File: src/rtl/vector_inst_dispatcher_if.sv
// Bundle of the scalar-request, vector-issue and completion signals around the
// vector instruction dispatcher. The master modport is the dispatcher itself;
// the slave modport is its environment (scalar pipeline plus vector processor).
interface vector_inst_dispatcher_if #(
  parameter int unsigned XLEN = 32
);
  // Scalar pipeline request side
  logic            req_valid;
  logic            req_ready;
  logic [XLEN-1:0] req_instruction;
  logic [XLEN-1:0] req_rs1_data;
  logic [XLEN-1:0] req_rs2_data;

  // Issue towards the vector processor
  logic            inst_valid;
  logic [XLEN-1:0] instruction;
  logic [XLEN-1:0] rs1_data;
  logic [XLEN-1:0] rs2_data;
  logic            vec_pro_ready;
  logic            is_vec;
  logic            scalar_pro_ready;
  logic            vec_pro_ack;
  logic [XLEN-1:0] csr_out;

  // Completion back to the scalar pipeline
  logic            resp_valid;
  logic [XLEN-1:0] resp_data;
  logic            resp_illegal;
  logic            resp_timeout;
  logic            busy;

  modport master (
    input  req_valid, req_instruction, req_rs1_data, req_rs2_data,
    input  vec_pro_ready, is_vec, vec_pro_ack, csr_out,
    output req_ready, inst_valid, instruction, rs1_data, rs2_data,
    output scalar_pro_ready, resp_valid, resp_data, resp_illegal, resp_timeout, busy
  );

  modport slave (
    output req_valid, req_instruction, req_rs1_data, req_rs2_data,
    output vec_pro_ready, is_vec, vec_pro_ack, csr_out,
    input  req_ready, inst_valid, instruction, rs1_data, rs2_data,
    input  scalar_pro_ready, resp_valid, resp_data, resp_illegal, resp_timeout, busy
  );
endinterface

File: src/rtl/vector_inst_dispatcher.sv
// Scalar-side issue unit: queues vector instructions with their operands, issues
// them one at a time to the vector processor, waits for completion and returns a
// single-cycle response (CSR data, illegal flag, timeout flag).
module vector_inst_dispatcher #(
  parameter int unsigned DEPTH   = 2,
  parameter int unsigned TIMEOUT = 1024,
  parameter int unsigned XLEN    = 32
) (
  input logic                      clk,
  input logic                      reset,
  vector_inst_dispatcher_if.master bus
);

  localparam int unsigned PtrW = (DEPTH > 1) ? $clog2(DEPTH) : 1;
  localparam int unsigned CntW = $clog2(DEPTH + 1);
  localparam int unsigned TmrW = $clog2(TIMEOUT);

  localparam logic [PtrW-1:0] LastPtr = PtrW'(DEPTH - 1);
  localparam logic [CntW-1:0] FullCnt = CntW'(DEPTH);
  localparam logic [TmrW-1:0] TmrLast = TmrW'(TIMEOUT - 1);

  typedef enum logic [2:0] {StIdle, StSend, StCheck, StWaitAck, StResp} state_e;

  state_e          state_q;
  logic [XLEN-1:0] mem_inst [DEPTH];
  logic [XLEN-1:0] mem_rs1  [DEPTH];
  logic [XLEN-1:0] mem_rs2  [DEPTH];
  logic [PtrW-1:0] wr_ptr_q;
  logic [PtrW-1:0] rd_ptr_q;
  logic [CntW-1:0] count_q;
  logic [TmrW-1:0] timer_q;

  logic            inst_valid_q;
  logic            scalar_ready_q;
  logic [XLEN-1:0] inst_q;
  logic [XLEN-1:0] rs1_q;
  logic [XLEN-1:0] rs2_q;
  logic            resp_valid_q;
  logic [XLEN-1:0] resp_data_q;
  logic            resp_illegal_q;
  logic            resp_timeout_q;

  logic            full;
  logic            empty;
  logic            push;
  logic            pop;
  logic            timer_done;
  logic [TmrW-1:0] timer_next;

  // Full blocks a push even when the same cycle pops.
  assign full       = (count_q == FullCnt);
  assign empty      = (count_q == '0);
  assign push       = bus.req_valid && !full;
  assign pop        = (state_q == StIdle) && !empty;
  assign timer_done = (timer_q == TmrLast);
  // Saturate so a transfer on the expiry cycle cannot wrap the budget back to zero.
  assign timer_next = timer_done ? timer_q : timer_q + 1'b1;

  // FIFO storage: write the incoming request at the write pointer.
  always_ff @(posedge clk or negedge reset) begin
    if (!reset) begin
      for (int unsigned i = 0; i < DEPTH; i++) begin
        mem_inst[i] <= '0;
        mem_rs1[i]  <= '0;
        mem_rs2[i]  <= '0;
      end
    end else if (push) begin
      mem_inst[wr_ptr_q] <= bus.req_instruction;
      mem_rs1[wr_ptr_q]  <= bus.req_rs1_data;
      mem_rs2[wr_ptr_q]  <= bus.req_rs2_data;
    end
  end

  // FIFO pointers and occupancy; pointers wrap at DEPTH-1.
  always_ff @(posedge clk or negedge reset) begin
    if (!reset) begin
      wr_ptr_q <= '0;
      rd_ptr_q <= '0;
      count_q  <= '0;
    end else begin
      if (push) begin
        wr_ptr_q <= (wr_ptr_q == LastPtr) ? '0 : wr_ptr_q + 1'b1;
      end
      if (pop) begin
        rd_ptr_q <= (rd_ptr_q == LastPtr) ? '0 : rd_ptr_q + 1'b1;
      end
      if (push && !pop) begin
        count_q <= count_q + 1'b1;
      end else if (pop && !push) begin
        count_q <= count_q - 1'b1;
      end
    end
  end

  // Issue/completion FSM with registered outputs and the SEND/WAIT_ACK timer.
  always_ff @(posedge clk or negedge reset) begin
    if (!reset) begin
      state_q        <= StIdle;
      timer_q        <= '0;
      inst_valid_q   <= 1'b0;
      scalar_ready_q <= 1'b0;
      inst_q         <= '0;
      rs1_q          <= '0;
      rs2_q          <= '0;
      resp_valid_q   <= 1'b0;
      resp_data_q    <= '0;
      resp_illegal_q <= 1'b0;
      resp_timeout_q <= 1'b0;
    end else begin
      unique case (state_q)
        StIdle: begin
          if (pop) begin
            inst_q       <= mem_inst[rd_ptr_q];
            rs1_q        <= mem_rs1[rd_ptr_q];
            rs2_q        <= mem_rs2[rd_ptr_q];
            inst_valid_q <= 1'b1;
            timer_q      <= '0;
            state_q      <= StSend;
          end
        end
        StSend: begin
          timer_q <= timer_next;
          if (bus.vec_pro_ready) begin
            inst_valid_q <= 1'b0;
            state_q      <= StCheck;
          end else if (timer_done) begin
            inst_valid_q   <= 1'b0;
            resp_valid_q   <= 1'b1;
            resp_timeout_q <= 1'b1;
            resp_data_q    <= '0;
            state_q        <= StResp;
          end
        end
        StCheck: begin
          if (bus.is_vec) begin
            scalar_ready_q <= 1'b1;
            state_q        <= StWaitAck;
          end else begin
            resp_valid_q   <= 1'b1;
            resp_illegal_q <= 1'b1;
            resp_data_q    <= '0;
            state_q        <= StResp;
          end
        end
        StWaitAck: begin
          timer_q <= timer_next;
          if (bus.vec_pro_ack) begin
            scalar_ready_q <= 1'b0;
            resp_valid_q   <= 1'b1;
            resp_data_q    <= bus.csr_out;
            state_q        <= StResp;
          end else if (timer_done) begin
            scalar_ready_q <= 1'b0;
            resp_valid_q   <= 1'b1;
            resp_timeout_q <= 1'b1;
            resp_data_q    <= '0;
            state_q        <= StResp;
          end
        end
        StResp: begin
          resp_valid_q   <= 1'b0;
          resp_data_q    <= '0;
          resp_illegal_q <= 1'b0;
          resp_timeout_q <= 1'b0;
          state_q        <= StIdle;
        end
        default: state_q <= StIdle;
      endcase
    end
  end

  assign bus.req_ready        = !full;
  assign bus.inst_valid       = inst_valid_q;
  assign bus.instruction      = inst_q;
  assign bus.rs1_data         = rs1_q;
  assign bus.rs2_data         = rs2_q;
  assign bus.scalar_pro_ready = scalar_ready_q;
  assign bus.resp_valid       = resp_valid_q;
  assign bus.resp_data        = resp_data_q;
  assign bus.resp_illegal     = resp_illegal_q;
  assign bus.resp_timeout     = resp_timeout_q;
  assign bus.busy             = (state_q != StIdle) || !empty;

endmodule

File: src/flat_wrapper.sv
// flat-port wrapper written by rule: the top's interface ports become plain ports
module vector_inst_dispatcher_flat 
#(
  parameter int unsigned DEPTH   = 2,
  parameter int unsigned TIMEOUT = 1024,
  parameter int unsigned XLEN    = 32
)
  (clk, reset, bus_req_valid, bus_req_instruction, bus_req_rs1_data, bus_req_rs2_data, bus_vec_pro_ready, bus_is_vec, bus_vec_pro_ack, bus_csr_out, bus_req_ready, bus_inst_valid, bus_instruction, bus_rs1_data, bus_rs2_data, bus_scalar_pro_ready, bus_resp_valid, bus_resp_data, bus_resp_illegal, bus_resp_timeout, bus_busy);
  vector_inst_dispatcher_if #(.XLEN(XLEN)) bus_i ();
  input logic clk;
  input logic reset;
  input wire logic [$bits(bus_i.req_valid)-1:0] bus_req_valid;
  input wire logic [$bits(bus_i.req_instruction)-1:0] bus_req_instruction;
  input wire logic [$bits(bus_i.req_rs1_data)-1:0] bus_req_rs1_data;
  input wire logic [$bits(bus_i.req_rs2_data)-1:0] bus_req_rs2_data;
  input wire logic [$bits(bus_i.vec_pro_ready)-1:0] bus_vec_pro_ready;
  input wire logic [$bits(bus_i.is_vec)-1:0] bus_is_vec;
  input wire logic [$bits(bus_i.vec_pro_ack)-1:0] bus_vec_pro_ack;
  input wire logic [$bits(bus_i.csr_out)-1:0] bus_csr_out;
  output wire logic [$bits(bus_i.req_ready)-1:0] bus_req_ready;
  output wire logic [$bits(bus_i.inst_valid)-1:0] bus_inst_valid;
  output wire logic [$bits(bus_i.instruction)-1:0] bus_instruction;
  output wire logic [$bits(bus_i.rs1_data)-1:0] bus_rs1_data;
  output wire logic [$bits(bus_i.rs2_data)-1:0] bus_rs2_data;
  output wire logic [$bits(bus_i.scalar_pro_ready)-1:0] bus_scalar_pro_ready;
  output wire logic [$bits(bus_i.resp_valid)-1:0] bus_resp_valid;
  output wire logic [$bits(bus_i.resp_data)-1:0] bus_resp_data;
  output wire logic [$bits(bus_i.resp_illegal)-1:0] bus_resp_illegal;
  output wire logic [$bits(bus_i.resp_timeout)-1:0] bus_resp_timeout;
  output wire logic [$bits(bus_i.busy)-1:0] bus_busy;
  assign bus_i.req_valid = bus_req_valid;
  assign bus_i.req_instruction = bus_req_instruction;
  assign bus_i.req_rs1_data = bus_req_rs1_data;
  assign bus_i.req_rs2_data = bus_req_rs2_data;
  assign bus_i.vec_pro_ready = bus_vec_pro_ready;
  assign bus_i.is_vec = bus_is_vec;
  assign bus_i.vec_pro_ack = bus_vec_pro_ack;
  assign bus_i.csr_out = bus_csr_out;
  assign bus_req_ready = bus_i.req_ready;
  assign bus_inst_valid = bus_i.inst_valid;
  assign bus_instruction = bus_i.instruction;
  assign bus_rs1_data = bus_i.rs1_data;
  assign bus_rs2_data = bus_i.rs2_data;
  assign bus_scalar_pro_ready = bus_i.scalar_pro_ready;
  assign bus_resp_valid = bus_i.resp_valid;
  assign bus_resp_data = bus_i.resp_data;
  assign bus_resp_illegal = bus_i.resp_illegal;
  assign bus_resp_timeout = bus_i.resp_timeout;
  assign bus_busy = bus_i.busy;
  vector_inst_dispatcher #(.DEPTH(DEPTH), .TIMEOUT(TIMEOUT), .XLEN(XLEN)) u_core (.clk(clk), .reset(reset), .bus(bus_i));
endmodule
File: config.mk
export PLATFORM = asap7
export DESIGN_NAME = vector_inst_dispatcher_flat
export DESIGN_NICKNAME = d
export VERILOG_FILES = /design/src/rtl/vector_inst_dispatcher_if.sv /design/src/rtl/vector_inst_dispatcher.sv /design/src/flat_wrapper.sv
export SDC_FILE = /design/constraint.sdc
export NUM_CORES = 1
export LEC_CHECK = 0
export BUFFER_PORTS_ARGS = -buffer_cell BUFx2_ASAP7_75t_R
export CAP_MARGIN = 20
export CORE_UTILIZATION = 50
export CORNER = BC
export DETAILED_ROUTE_END_ITERATION = 10
export PLACE_DENSITY_LB_ADDON = 0.15
export SYNTH_ARGS = -nofsm -noshare
export SYNTH_HDL_FRONTEND = slang
export SYNTH_SLANG_ARGS = --single-unit
File: constraint.sdc
# times in ps, capacitances in fF
create_clock -name clk -period 270 [get_ports clk]
set_input_delay 54 -clock clk [delete_from_list [all_inputs] [get_ports clk]]
set_output_delay 54 -clock clk [all_outputs]
set_load 2 [all_outputs]
== Yosys cells after proc, flatten, opt, wreduce, memory -nomap -nowiden ==
Index checks and enable logic that the tools add are counted.

* Bits of input ports: 134
* Register bits after elaboration: 342
* Output and inout port bits: 135

* Muxes and demuxes: 49
* Bitwise gates (word level): 2
* Equal/unequal tests: 14
* Reductions and logical operators: 28
* Add/sub/neg operators: 5
* Order comparisons: 3

{| class="wikitable"
|+ Operators by type and width
! cell !! count
|-
| 32-bit two-way mux || 14
|-
| 64-bit bitwise mux || 3
|-
| 32-bit one-hot mux with 4 select lines || 1
|-
| 32-bit demux with 1-bit select || 1
|-
| 10-bit two-way mux || 2
|-
| 10-bit one-hot mux with 2 select lines || 1
|-
| 3-bit two-way mux || 5
|-
| 3-bit AND reduction || 5
|-
| 1-bit two-way mux || 14
|-
| 3-bit one-hot mux with 4 select lines || 1
|-
| 10-bit by 1-bit adder with 10-bit output, second input constant || 1
|-
| 10-bit equality test, second input constant || 1
|-
| 2-bit inequality test, second input constant || 5
|-
| 2-bit nonzero test || 5
|-
| 3-bit by 2-bit equality test with 1-bit output, second input constant || 2
|-
| 3-bit by 2-bit inequality test with 1-bit output, second input constant || 2
|-
| 1-bit one-hot mux with 2 select lines || 3
|-
| 3-bit nonzero test || 2
|-
| 1-bit logical AND || 5
|-
| 2-bit greater-or-equal comparator, second input constant || 2
|-
| 1-bit logical NOT || 4
|-
| 2-bit two-way mux || 2
|-
| 1-bit NOT with 2-bit output || 2
|-
| 1-bit one-hot mux with 4 select lines || 1
|-
| other kinds (15) || 17
|}

== Depth between registers and ports, before layout ==
Gate-level depths: netlist (run 1).

* Depth after elaboration: 7
* Mapped depth: 8
* Mapped depth without buffers: 5

== Worst setup path after synthesis (run 1) ==
Ideal clock, no wire load.

* Path type: register -> register
* Start point: register u_core.timer_q[0]
* End point: register u_core.resp_data_q[10], in the netlist u_core.bus.resp_data[10]
* Data arrival time: 202.8 ps
* Buffers on the path: 2
* Required time: 264.7 ps
* Path slack: 61.9 ps
* Clock period less this slack: 208.1 ps
* Cell stages (with the launch flop): 7
* Cell sequence: DFFASRHQNx1 > OR4x2 > OR4x1 > BUFx6f > OA211x2 > BUFx6f > AO22x2

* Longest elaborated chain between the ends: 4
* Elaborated cells between the ends (all ways): 5
* Those cells by class: 1 x eq/ne; 4 x mux

{| class="wikitable"
|+ Ends and longest elaborated chain
! element !! RTL line !! text
|-
| from (decl) || vector_inst_dispatcher.sv:31 || <nowiki>logic [TmrW-1:0] timer_q;</nowiki>
|-
| from (signal assigned) || vector_inst_dispatcher.sv:122 || <nowiki>timer_q <= timer_next;</nowiki>
|-
| from (signal assigned) || vector_inst_dispatcher.sv:146 || <nowiki>timer_q <= timer_next;</nowiki>
|-
| 10-bit equality test (*) || vector_inst_dispatcher.sv:55 || <nowiki>assign timer_done = (timer_q == TmrLast);</nowiki>
|-
| 32-bit two-way mux (*) || n/a ||
|-
| 32-bit two-way mux (on tied branches) || n/a ||
|-
| 32-bit one-hot mux with 4 select lines (*) || n/a ||
|-
| to (signal assigned) || vector_inst_dispatcher.sv:150 || <nowiki>resp_data_q <= bus.csr_out;</nowiki>
|-
| to (decl) || vector_inst_dispatcher.sv:39 || <nowiki>logic [XLEN-1:0] resp_data_q;</nowiki>
|}

Mark *: on every way between the ends. The rest lies on a longest branch, timed or not. The select of a mux whose other input is x is not followed.
A chain may end at the register's enable or synchronous reset.

== Final worst setup path (run 1) ==
* Start point: register u_core.timer_q[0]
* End point: register u_core.resp_data_q[15], in the netlist u_core.bus.resp_data[15]

The elaborated chain is that of the path after synthesis.

==> flow_metrics.py, run 1 <==
metrics = {
    "synthesis": {
        "synth.most_common_cell": "DFFASRHQNx1",
        "synth_warnings": 1,
        "synth_top_cell_by_area": "DFFASRHQNx1",
        "avgSynthCellArea_um2": 0.151,
        "ys_top_cells_by_count": "DFFASRHQNx1, AO21x1, INVx1",
        "ys_types": 28,
        "postSynth.asyncResetShare": 1.00,
        "ys_ff_latch": 342,
        "synth-main-ff-cell": "DFFASRHQNx1",
        "ys_top_cells_by_area": "DFFASRHQNx1, AO21x1, NOR2x1",
        "synth_top_area_share": 0.581,
        "synthCells": 1480,
        "synth_seq_area_share": 0.581,
        "synthesis.area_um2": 223,
    },
    "clock_tree": {
        "cts.clk_slew.worst_paths_ps": 12,
        "post-cts-setup-buffers": 0,
        "cts_sinks": 342,
        "ctsResizeCount": 0,
        "clk_latency_ps": 75,
        "numCtsBuffers": 40,
        "cts.path.max_buffers": 3,
        "cts_tree": "built",
        "htreeDepth": 2,
        "root_buffer": "BUFx4",
        "cts_hold_buffers": 167,
    },
    "pwr": {
        "peakVddDrop_mv": 14.7,
        "p_clk_frac": 0.160,
        "power_w": 0.00978,
        "p_switching_w": 0.00350,
        "p_int_w": 0.00628,
        "swShare": 0.358,
        "p_per_area_nw_per_um2": 34200,
        "p_leak_nw": 128,
        "p_seq_frac": 0.383,
        "p_comb_frac": 0.457,
    },
    "worst_setup_path": {
        "end_kind": "flop",
        "critPathSlowestCell": "OA211x2",
        "critPathLaunchType": "flop",
        "worstPathMaxFanout": 32,
        "crit_chain": "OR4x2 -> OR4x1 -> OA211x2 -> AO22x2",
        "startpoint": "u_core.timer_q[0]$_DFFE_PN0P_",
        "critPathKind": "reg2reg",
        "cp_slowest_stage_delay_ps": 61,
        "crit_required_ps": 340,
        "reg2regPathDepth": 4,
        "cp_data_arrival_time_ps": 327,
        "rr_endpoint": "u_core.bus.resp_data[15]$_DFFE_PN0P_",
        "r2r-start": "u_core.timer_q[0]$_DFFE_PN0P_",
        "r2r_slack_ps": 12,
    },
    "sta": {
        "hold_viol_final": 0,
        "setup_tns_ps": 0,
        "tightest_slew_ps": 113,
        "max_slew_margin": 0.645,
        "finalCritPeriodShare": 0.954,
        "period_needed_ps": 258,
        "rsz0062_at_grt": "false",
        "finalMaxSlewViolations": 0,
        "fmax_mhz": 3880,
        "fin_skew_ps": 5.56,
        "setup_violations": 0,
    },
    "worst_hold_path": {
        "min_from": "bus_req_rs2_data[9]",
        "hp-class": "in2reg",
        "hold_path_end": "u_core.mem_rs2[41]$_DFFE_PN0P_",
        "holdPathStages": 3,
    },
    "routing": {
        "wl_per_cell_um": 1.92,
        "dr.pass1.iters": 4,
        "drt_wl_total_mm": 4.78,
        "viasPerCell": 6.46,
        "dr.first_iter.drc_count": 460,
        "vias": 16000,
        "drc": 0,
        "ant_nets": 0,
    },
    "finish": {
        "stdcell_count": 2481,
        "nets": 2432,
        "layout-drive-gt1-share": 0.324,
        "syn_to_final_growth_pct": 28.3,
        "n_antenna_cell": 0,
    },
    "die": {
        "die_y_um": 23.1,
        "start_util": 0.510,
        "fp.dieArea_um2": 535,
        "rows": 77,
        "core_um2": 438,
        "fp.dieW_um": 23.1,
        "ios": 269,
    },
    "grt": {
        "grt_max_degree": 73,
        "grt_pass1_vias": 14500,
        "grt_overflow": 0,
        "grt_pass1_wl_mm": 7.49,
        "grtUsageTotal": 0.107,
    },
    "flow_run": {
        "maxCapViolations": 0,
    },
    "place": {
        "io_buffers": 268,
        "place.gp.congestion": 0.543,
        "placed_cells": 2187,
        "dpl.hpwl_mm": 3.08,
    },
    "outcome": {
        "outcome": "finished, final reports clean",
    },
}
## cell families (layout without fill, tap and decap cells)
family,Yosys count,in the layout,share of synthesized area
flip-flops,342,342,0.581
XOR/XNOR,4,4,0.00288
buffers and inverters,347,853,0.0827
AO/OA/AOI/OAI,456,456,0.202
AND/OR/NAND/NOR,330,330,0.131
other,1,342,0.000196
## layout make-up
class / count / area (µm²)
Clock buffer: 68 / 9.77
Clock inverter: 3 / 0.233
Fill cell: 2175 / 152
Inverter: 250 / 10.9
Multi-Input combinational cell: 790 / 75.1
Sequential cell: 342 / 130
Tap cell: 154 / 4.49
Tie cell: 342 / 15.0
Timing Repair Buffer: 532 / 41.1
## per-layer routing
metal  share of wire  wire length (µm)  global-route usage
M7                 0                 0                   0
M6                 0                 0                   0
M5             0.037               176              0.0274
M4              0.12               571              0.0346
M3              0.48              2300               0.210
M2              0.36              1730               0.255
## worst max-delay path by stage
stage / cells after the start / endpoint
floorplan: 6 / u_core.bus.resp_data[10]$_DFFE_PN0P_
global placement: 4 / u_core.bus.resp_data[19]$_DFFE_PN0P_
global route: 4 / u_core.bus.resp_data[0]$_DFFE_PN0P_
detailed placement: 4 / u_core.bus.resp_data[0]$_DFFE_PN0P_
CTS: 3 / bus_busy
finish: 4 / u_core.bus.resp_data[15]$_DFFE_PN0P_
## worst max-delay path: cells and delay by family, from the launching register on
kind / cells / cell delay (ps)
simple gates: 2 / 93
flops: 1 / 54
compound gates: 2 / 96
## power groups by stage
stage	combinational [W]	clock, W	sequential (W)
after floorplan	0.00362	0	0.00371
after global placement	0.00436	0	0.00377
after detailed placement	0.00439	0	0.00378
after CTS	0.00447	0.00158	0.00375
after global routing	0.00471	0.00165	0.00379
final	0.00447	0.00156	0.00375
## placed cells by master (no fill, tap or decap), types with 2 or more instances in the layout
master,instances
BUFx4,5
BUFx8,41
BUFx2,509
AO32x1,3
AO22x1,2
BUFx3,18
NAND2x1,99
AND2x2,3
INVx3,2
OR4x1,2
OA211x2,98
OA21x2,8
OR2x2,2
OAI21x1,5
DFFASRHQNx1,342
TIEHIx1,342
INVx1,250
OR3x1,7
NOR2x1,198
AND4x1,2
AOI21x1,5
AND3x1,9
XNOR2x2,4
AND2x4,3
AO22x2,30
BUFx12,3
BUFx6f,23
OR3x4,2
AO21x1,303
## through the flow
step,utilization,hold slack [ps],cell area [µm²],setup WS [ps]
after floorplan,-,37.1,238,61.9
after global placement,0.594,39.3,260,23.7
after detailed placement,0.594,40.0,260,18.5
after CTS,0.644,0.00634,282,13.5
after global routing,0.654,-1.19,286,6.61
final,0.654,5.84,286,12.5
## registers in the layout, summed over array words and instances (netlist names)
name	count
u_core.bus.inst_valid	1
u_core.bus.instruction	32
u_core.bus.resp_data	32
u_core.bus.resp_illegal	1
u_core.bus.resp_timeout	1
u_core.bus.resp_valid	1
u_core.bus.rs1_data	32
u_core.bus.rs2_data	32
u_core.bus.scalar_pro_ready	1
u_core.count_q	2
u_core.mem_inst	64
u_core.mem_rs1	64
u_core.mem_rs2	64
u_core.rd_ptr_q	1
u_core.state_q	3
u_core.timer_q	10
u_core.wr_ptr_q	1
Note: power is estimated with default switching activity, not from simulation.
==> run 2: changes to the inputs <==
REMOVE_ABC_BUFFERS = 1   (was not set)
clock period = 260 ps   (was 270 ps; I/O delays follow)
==> run 2 against run 1 <==
Largest cell class unchanged; clock skew shrank 0.28 ps; routed wire length grew 2.7%; first-iteration DRC count grew 3.5%; count of clock-buffer cells in the layout grew 3; combinational power grew 4.7%; global-route usage grew 0.11 points; non-clock buffer count grew 46; via count grew 2.7%.
==> flow_metrics.py, run 2 (same netlist as run 1, synthesis figures left out) <==
metrics = {
    "outcome": {
        "outcome": "finished, final reports clean",
    },
    "worst_setup_path": {
        "cp_data_arrival_time_ps": 195,
        "rr_endpoint": "u_core.bus.resp_data[6]$_DFFE_PN0P_",
        "critPathLaunchType": "flop",
        "crit_required_ps": 208,
        "critPathKind": "reg2out",
        "worstPathMaxFanout": 10,
        "startpoint": "u_core.state_q[1]$_DFFE_PN0P_",
        "reg2regPathDepth": 5,
        "r2r-start": "u_core.state_q[1]$_DFFE_PN0P_",
        "end_kind": "primary output",
        "r2r_slack_ps": 19,
        "worstSetupEndpoint": "bus_busy",
    },
    "routing": {
        "wl_m3_mm": 2.38,
        "drc": 0,
        "wl_m4_um": 591,
        "vias": 16500,
        "dr.pass1.iters": 3,
        "viasPerCell": 6.51,
        "wl_per_cell_um": 1.94,
        "drt_wl_total_mm": 4.90,
        "ant_nets": 0,
        "dr.first_iter.drc_count": 476,
        "wirelength_m2_mm": 1.74,
    },
    "grt": {
        "grt_max_degree": 64,
        "grt_overflow": 0,
        "grt_pass1_vias": 15000,
        "grtUsageTotal": 0.108,
        "grt_pass1_wl_mm": 7.63,
    },
    "flow_run": {
        "maxCapViolations": 0,
    },
    "clock_tree": {
        "root_buffer": "BUFx4",
        "cts_sinks": 342,
        "cts.path.max_buffers": 3,
        "clk_latency_ps": 74,
        "ctsResizeCount": 0,
        "cts.clk_slew.worst_paths_ps": 12,
        "numCtsBuffers": 41,
        "htreeDepth": 2,
        "cts_tree": "built",
    },
    "pwr": {
        "p_leak_nw": 131,
        "peakVddDrop_mv": 12.2,
        "p_per_area_nw_per_um2": 35500,
        "power_w": 0.0103,
    },
    "sta": {
        "rsz0062_at_grt": "false",
        "hold_viol_final": 0,
        "period_needed_ps": 247,
        "max_slew_margin": 0.505,
        "tightest_slew_ps": 158,
        "finalMaxSlewViolations": 0,
        "setup_violations": 0,
        "whs_ps": 6.13,
        "fin_skew_ps": 5.27,
        "finalCritPeriodShare": 0.948,
        "fmax_mhz": 4060,
    },
    "finish": {
        "top_regs": "u_core.mem_inst: 64 flops, u_core.mem_rs1: 64 flops, u_core.mem_rs2: 64 flops",
        "layout_commonest_cell": "BUFx2",
        "final_cell_mix": "BUFx2, DFFASRHQNx1, TIEHIx1, AO21x1, INVx1",
        "nets": 2479,
        "syn_to_final_growth_pct": 30.2,
        "stdcell_count": 2528,
        "layout-drive-gt1-share": 0.338,
        "n_antenna_cell": 0,
    },
    "die": {
        "ios": 269,
        "rows": 77,
        "fp.dieW_um": 23.1,
        "fp.dieArea_um2": 535,
        "start_util": 0.510,
        "die_y_um": 23.1,
        "core_um2": 438,
    },
    "worst_hold_path": {
        "hp-class": "in2reg",
    },
    "place": {
        "dpl.hpwl_mm": 3.16,
        "place.gp.congestion": 0.542,
        "placed_cells": 2195,
        "io_buffers": 268,
    },
}
run 2: cell types whose count changed in the layout (fill, tap and decap cells not counted), sizes merged:
cell and delta:
BUF +49, INV -2
run 2: worst min-delay path by stage:
stage	start	cells past startpoint	to	slack [ps]
6_report	bus_req_rs2_data[15]	3	u_core.mem_rs2[47]$_DFFE_PN0P_	6
4_1_cts	bus_req_rs1_data[2]	3	u_core.mem_rs1[2]$_DFFE_PN0P_	0.009
5_1_grt	bus_req_rs2_data[7]	3	u_core.mem_rs2[7]$_DFFE_PN0P_	0.02
2_1_floorplan	reset	0	u_core.bus.inst_valid$_DFFE_PN0P_	35
3_5_place_dp	u_core.bus.scalar_pro_ready$_DFFE_PN0P_	1	u_core.bus.scalar_pro_ready$_DFFE_PN0P_	40
3_3_place_gp	u_core.bus.resp_valid$_DFFE_PN0P_	1	u_core.bus.resp_valid$_DFFE_PN0P_	39
run 2: worst max-delay path, stage by stage, from the launching register on:
cell and delay [ps]:
DFFASRHQNx1 65, AND5x1 34, INVx1 6, BUFx2 15
run 2: where the power goes:
part           switching [W]  leakage [nW]  internal (W)
sequential          0.000605          38.9       0.00329
combinational        0.00236          82.5       0.00232
clock               0.000689          9.29       0.00105
run 2: timing repair:
item,in CTS,in global routing
hold endpoints to repair,287,98
hold buffers,201,60
setup endpoints to repair,0,0
setup buffers,0,0
run 2: stage by stage:
| stage | cell area, µm² | setup slack (ps) | TNS [ps] | utilization |
|---|---|---|---|---|
| global route | 291 | 2.89 | 0 | 0.664 |
| global placement | 261 | 34.0 | 0 | 0.595 |
| detailed placement | 261 | 30.8 | 0 | 0.595 |
| CTS | 286 | 8.98 | 0 | 0.654 |
| finish | 291 | 13.4 | 0 | 0.664 |
| floorplan | 231 | -303 | -53973 | - |
run 2: area by class of cell:
class | instances | area, µm²
Inverter | 250 | 10.9
Tap cell | 154 | 4.49
Multi-Input combinational cell | 790 | 75.1
Fill cell | 2191 | 147
Clock inverter | 1 | 0.0729
Timing Repair Buffer | 578 | 44.4
Sequential cell | 342 | 130
Clock buffer | 71 | 10.9
Tie cell | 342 | 15.0
run 2: routing by layer:
| metal | up-vias | GRT usage | share of wire |
|---|---|---|---|
| M7 | - | 0 | 0 |
| M6 | 0 | 0 | 0 |
| M5 | 0 | 0.0302 | 0.039 |
| M4 | 179 | 0.0306 | 0.12 |
| M3 | 1129 | 0.214 | 0.49 |
| M2 | 9018 | 0.258 | 0.35 |
| M1 | 6133 | - | - |
==> run 3: changes to the inputs <==
BUFFER_PORTS_ARGS = -buffer_cell BUFx4_ASAP7_75t_R   (was -buffer_cell BUFx2_ASAP7_75t_R)
CORE_UTILIZATION = 45   (was 50)
==> run 3 against run 2 <==
First-iteration DRC count shrank 26%; largest cell class unchanged; final cell count shrank 6.4%; power fell by 1.8%; critical endpoint is now u_core.bus.rs1_data[24]$_DFFE_PN0P_.
==> flow_metrics.py, run 3 (same netlist as run 1, synthesis figures left out) <==
metrics = {
    "finish": {
        "syn_to_final_growth_pct": 27.8,
        "final_cell_mix": "DFFASRHQNx1, TIEHIx1, AO21x1, BUFx4, INVx1",
        "nets": 2324,
        "top_regs": "u_core.mem_inst: 64 flops, u_core.mem_rs1: 64 flops, u_core.mem_rs2: 64 flops",
        "n_antenna_cell": 0,
        "utilization": 0.580,
        "layout-drive-gt1-share": 0.286,
        "design_area_um2": 285,
    },
    "routing": {
        "dr.pass1.iters": 4,
        "dr.first_iter.drc_count": 351,
        "viasPerCell": 6.52,
        "vias": 15400,
        "wl_per_cell_um": 1.97,
        "drt_wl_total_mm": 4.66,
        "ant_nets": 0,
        "drc": 0,
    },
    "die": {
        "ios": 269,
        "core_um2": 491,
        "start_util": 0.454,
        "die_y_um": 24.3,
        "fp.dieArea_um2": 589,
        "fp.dieW_um": 24.3,
        "rows": 82,
    },
    "outcome": {
        "outcome": "finished, final reports clean",
    },
    "pwr": {
        "p_per_area_nw_per_um2": 35500,
        "peakVddDrop_mv": 11.7,
        "p_seq_frac": 0.383,
        "p_comb_frac": 0.478,
        "swShare": 0.355,
        "p_clk_frac": 0.139,
        "p_leak_nw": 131,
        "p_switching_w": 0.00360,
        "p_int_w": 0.00654,
    },
    "clock_tree": {
        "cts_hold_buffers": 114,
        "ctsResizeCount": 0,
        "clk_latency_ps": 70,
        "numCtsBuffers": 19,
        "cts_tree": "built",
        "cts.path.max_buffers": 3,
        "post-cts-setup-buffers": 0,
        "htreeDepth": 1,
        "cts.clk_slew.worst_paths_ps": 13,
        "cts_sinks": 342,
        "root_buffer": "BUFx8",
    },
    "place": {
        "place.gp.congestion": 0.557,
        "dp_slack_ps": 26.6,
        "place_area_um2": 269,
        "dpl.hpwl_mm": 3.13,
        "io_buffers": 268,
    },
    "worst_setup_path": {
        "critPathLaunchType": "flop",
        "crit_required_ps": 321,
        "worstPathMaxFanout": 51,
        "end_kind": "flop",
        "cp_data_arrival_time_ps": 318,
        "critPathKind": "reg2reg",
    },
    "grt": {
        "grtUsageTotal": 0.0951,
        "grt_pass1_wl_mm": 7.40,
        "grt_overflow": 0,
        "grt_max_degree": 71,
        "grt_pass1_vias": 14200,
    },
    "sta": {
        "max_slew_margin": 0.519,
        "whs_ps": 4.59,
        "finalCritPeriodShare": 0.988,
        "finalMaxSlewViolations": 0,
        "fmax_mhz": 3890,
        "fin_skew_ps": 8.16,
        "tightest_slew_ps": 154,
        "setup_violations": 0,
        "rsz0062_at_grt": "false",
        "layout_setup_ws_ps": 3.06,
        "hold_viol_final": 0,
        "period_needed_ps": 257,
    },
    "flow_run": {
        "maxCapViolations": 0,
    },
    "worst_hold_path": {
        "hp-class": "in2reg",
    },
}
[run 3: changes by cell type in the layout (fill, tap and decap cells not counted)]
cell / before / now
BUFx2: 541 / 136
BUFx6f: 20 / 23
INVx5: 0 / 1
BUFx16f: 0 / 16
BUFx12: 3 / 2
INVx8: 0 / 1
BUFx4: 5 / 267
BUFx8: 50 / 4
BUFx3: 29 / 25
[run 3: metal layers]
layer	track usage	up-vias	routed length [µm]
M4	0.0236	160	521
M5	0.0236	0	161
M1	-	5805	-
M6	0	0	0
M7	0	-	0
M3	0.187	939	2200
M2	0.236	8509	1780
[run 3: layout make-up]
type	count	area, µm²
inverter	250	10.9
timing repair buffer	445	42.6
multi-input combinational	790	75.1
fill	2523	206
tie	342	15.0
sequential	342	130
clock buffer	29	6.81
tap	164	4.78
clock inverter	3	0.321
[run 3: final timing paths]
check	startpoint	to	slack, ps	cells past startpoint
worst max-delay path	u_core.state_q[1]$_DFFE_PN0P_	u_core.bus.rs1_data[24]$_DFFE_PN0P_	3	5
worst min-delay path	bus_req_instruction[11]	u_core.mem_inst[43]$_DFFE_PN0P_	5	2
worst max register to register	u_core.state_q[1]$_DFFE_PN0P_	u_core.bus.rs1_data[24]$_DFFE_PN0P_	3	5
worst min register to register	u_core.bus.scalar_pro_ready$_DFFE_PN0P_	u_core.bus.scalar_pro_ready$_DFFE_PN0P_	40	1
max in group asynchronous	reset	u_core.timer_q[9]$_DFFE_PN0P_	148	4
min in group asynchronous	reset	u_core.timer_q[0]$_DFFE_PN0P_	12	3
[run 3: power by group through the flow]
| stage | Combinational (W) | Clock [W] | Sequential, W |
|---|---|---|---|
| 2_1_floorplan | 0.00362 | 0 | 0.00393 |
| 3_3_place_gp | 0.00477 | 0 | 0.00392 |
| 3_5_place_dp | 0.00480 | 0 | 0.00393 |
| 4_1_cts | 0.00486 | 0.00143 | 0.00389 |
| 5_1_grt | 0.00510 | 0.00148 | 0.00393 |
| 6_report | 0.00485 | 0.00141 | 0.00388 |
[run 3: through the flow]
stage | total power (W) | setup TNS (ps) | instances
final | 0.0101 | 0 | 2365
after global routing | 0.0105 | 0 | 2365
after CTS | 0.0102 | 0 | 2350
after detailed placement | 0.00873 | 0 | 2204
after global placement | 0.00869 | 0 | 2204
after floorplan | 0.00755 | -53973 | 1724
[run 3: critical path, cell delays in order, from the launching register on]
cell	delay [ps]
DFFASRHQNx1	66
NAND3x1	41
AOI21x1	19
BUFx6f	21
OA211x2	53
AO21x1	17
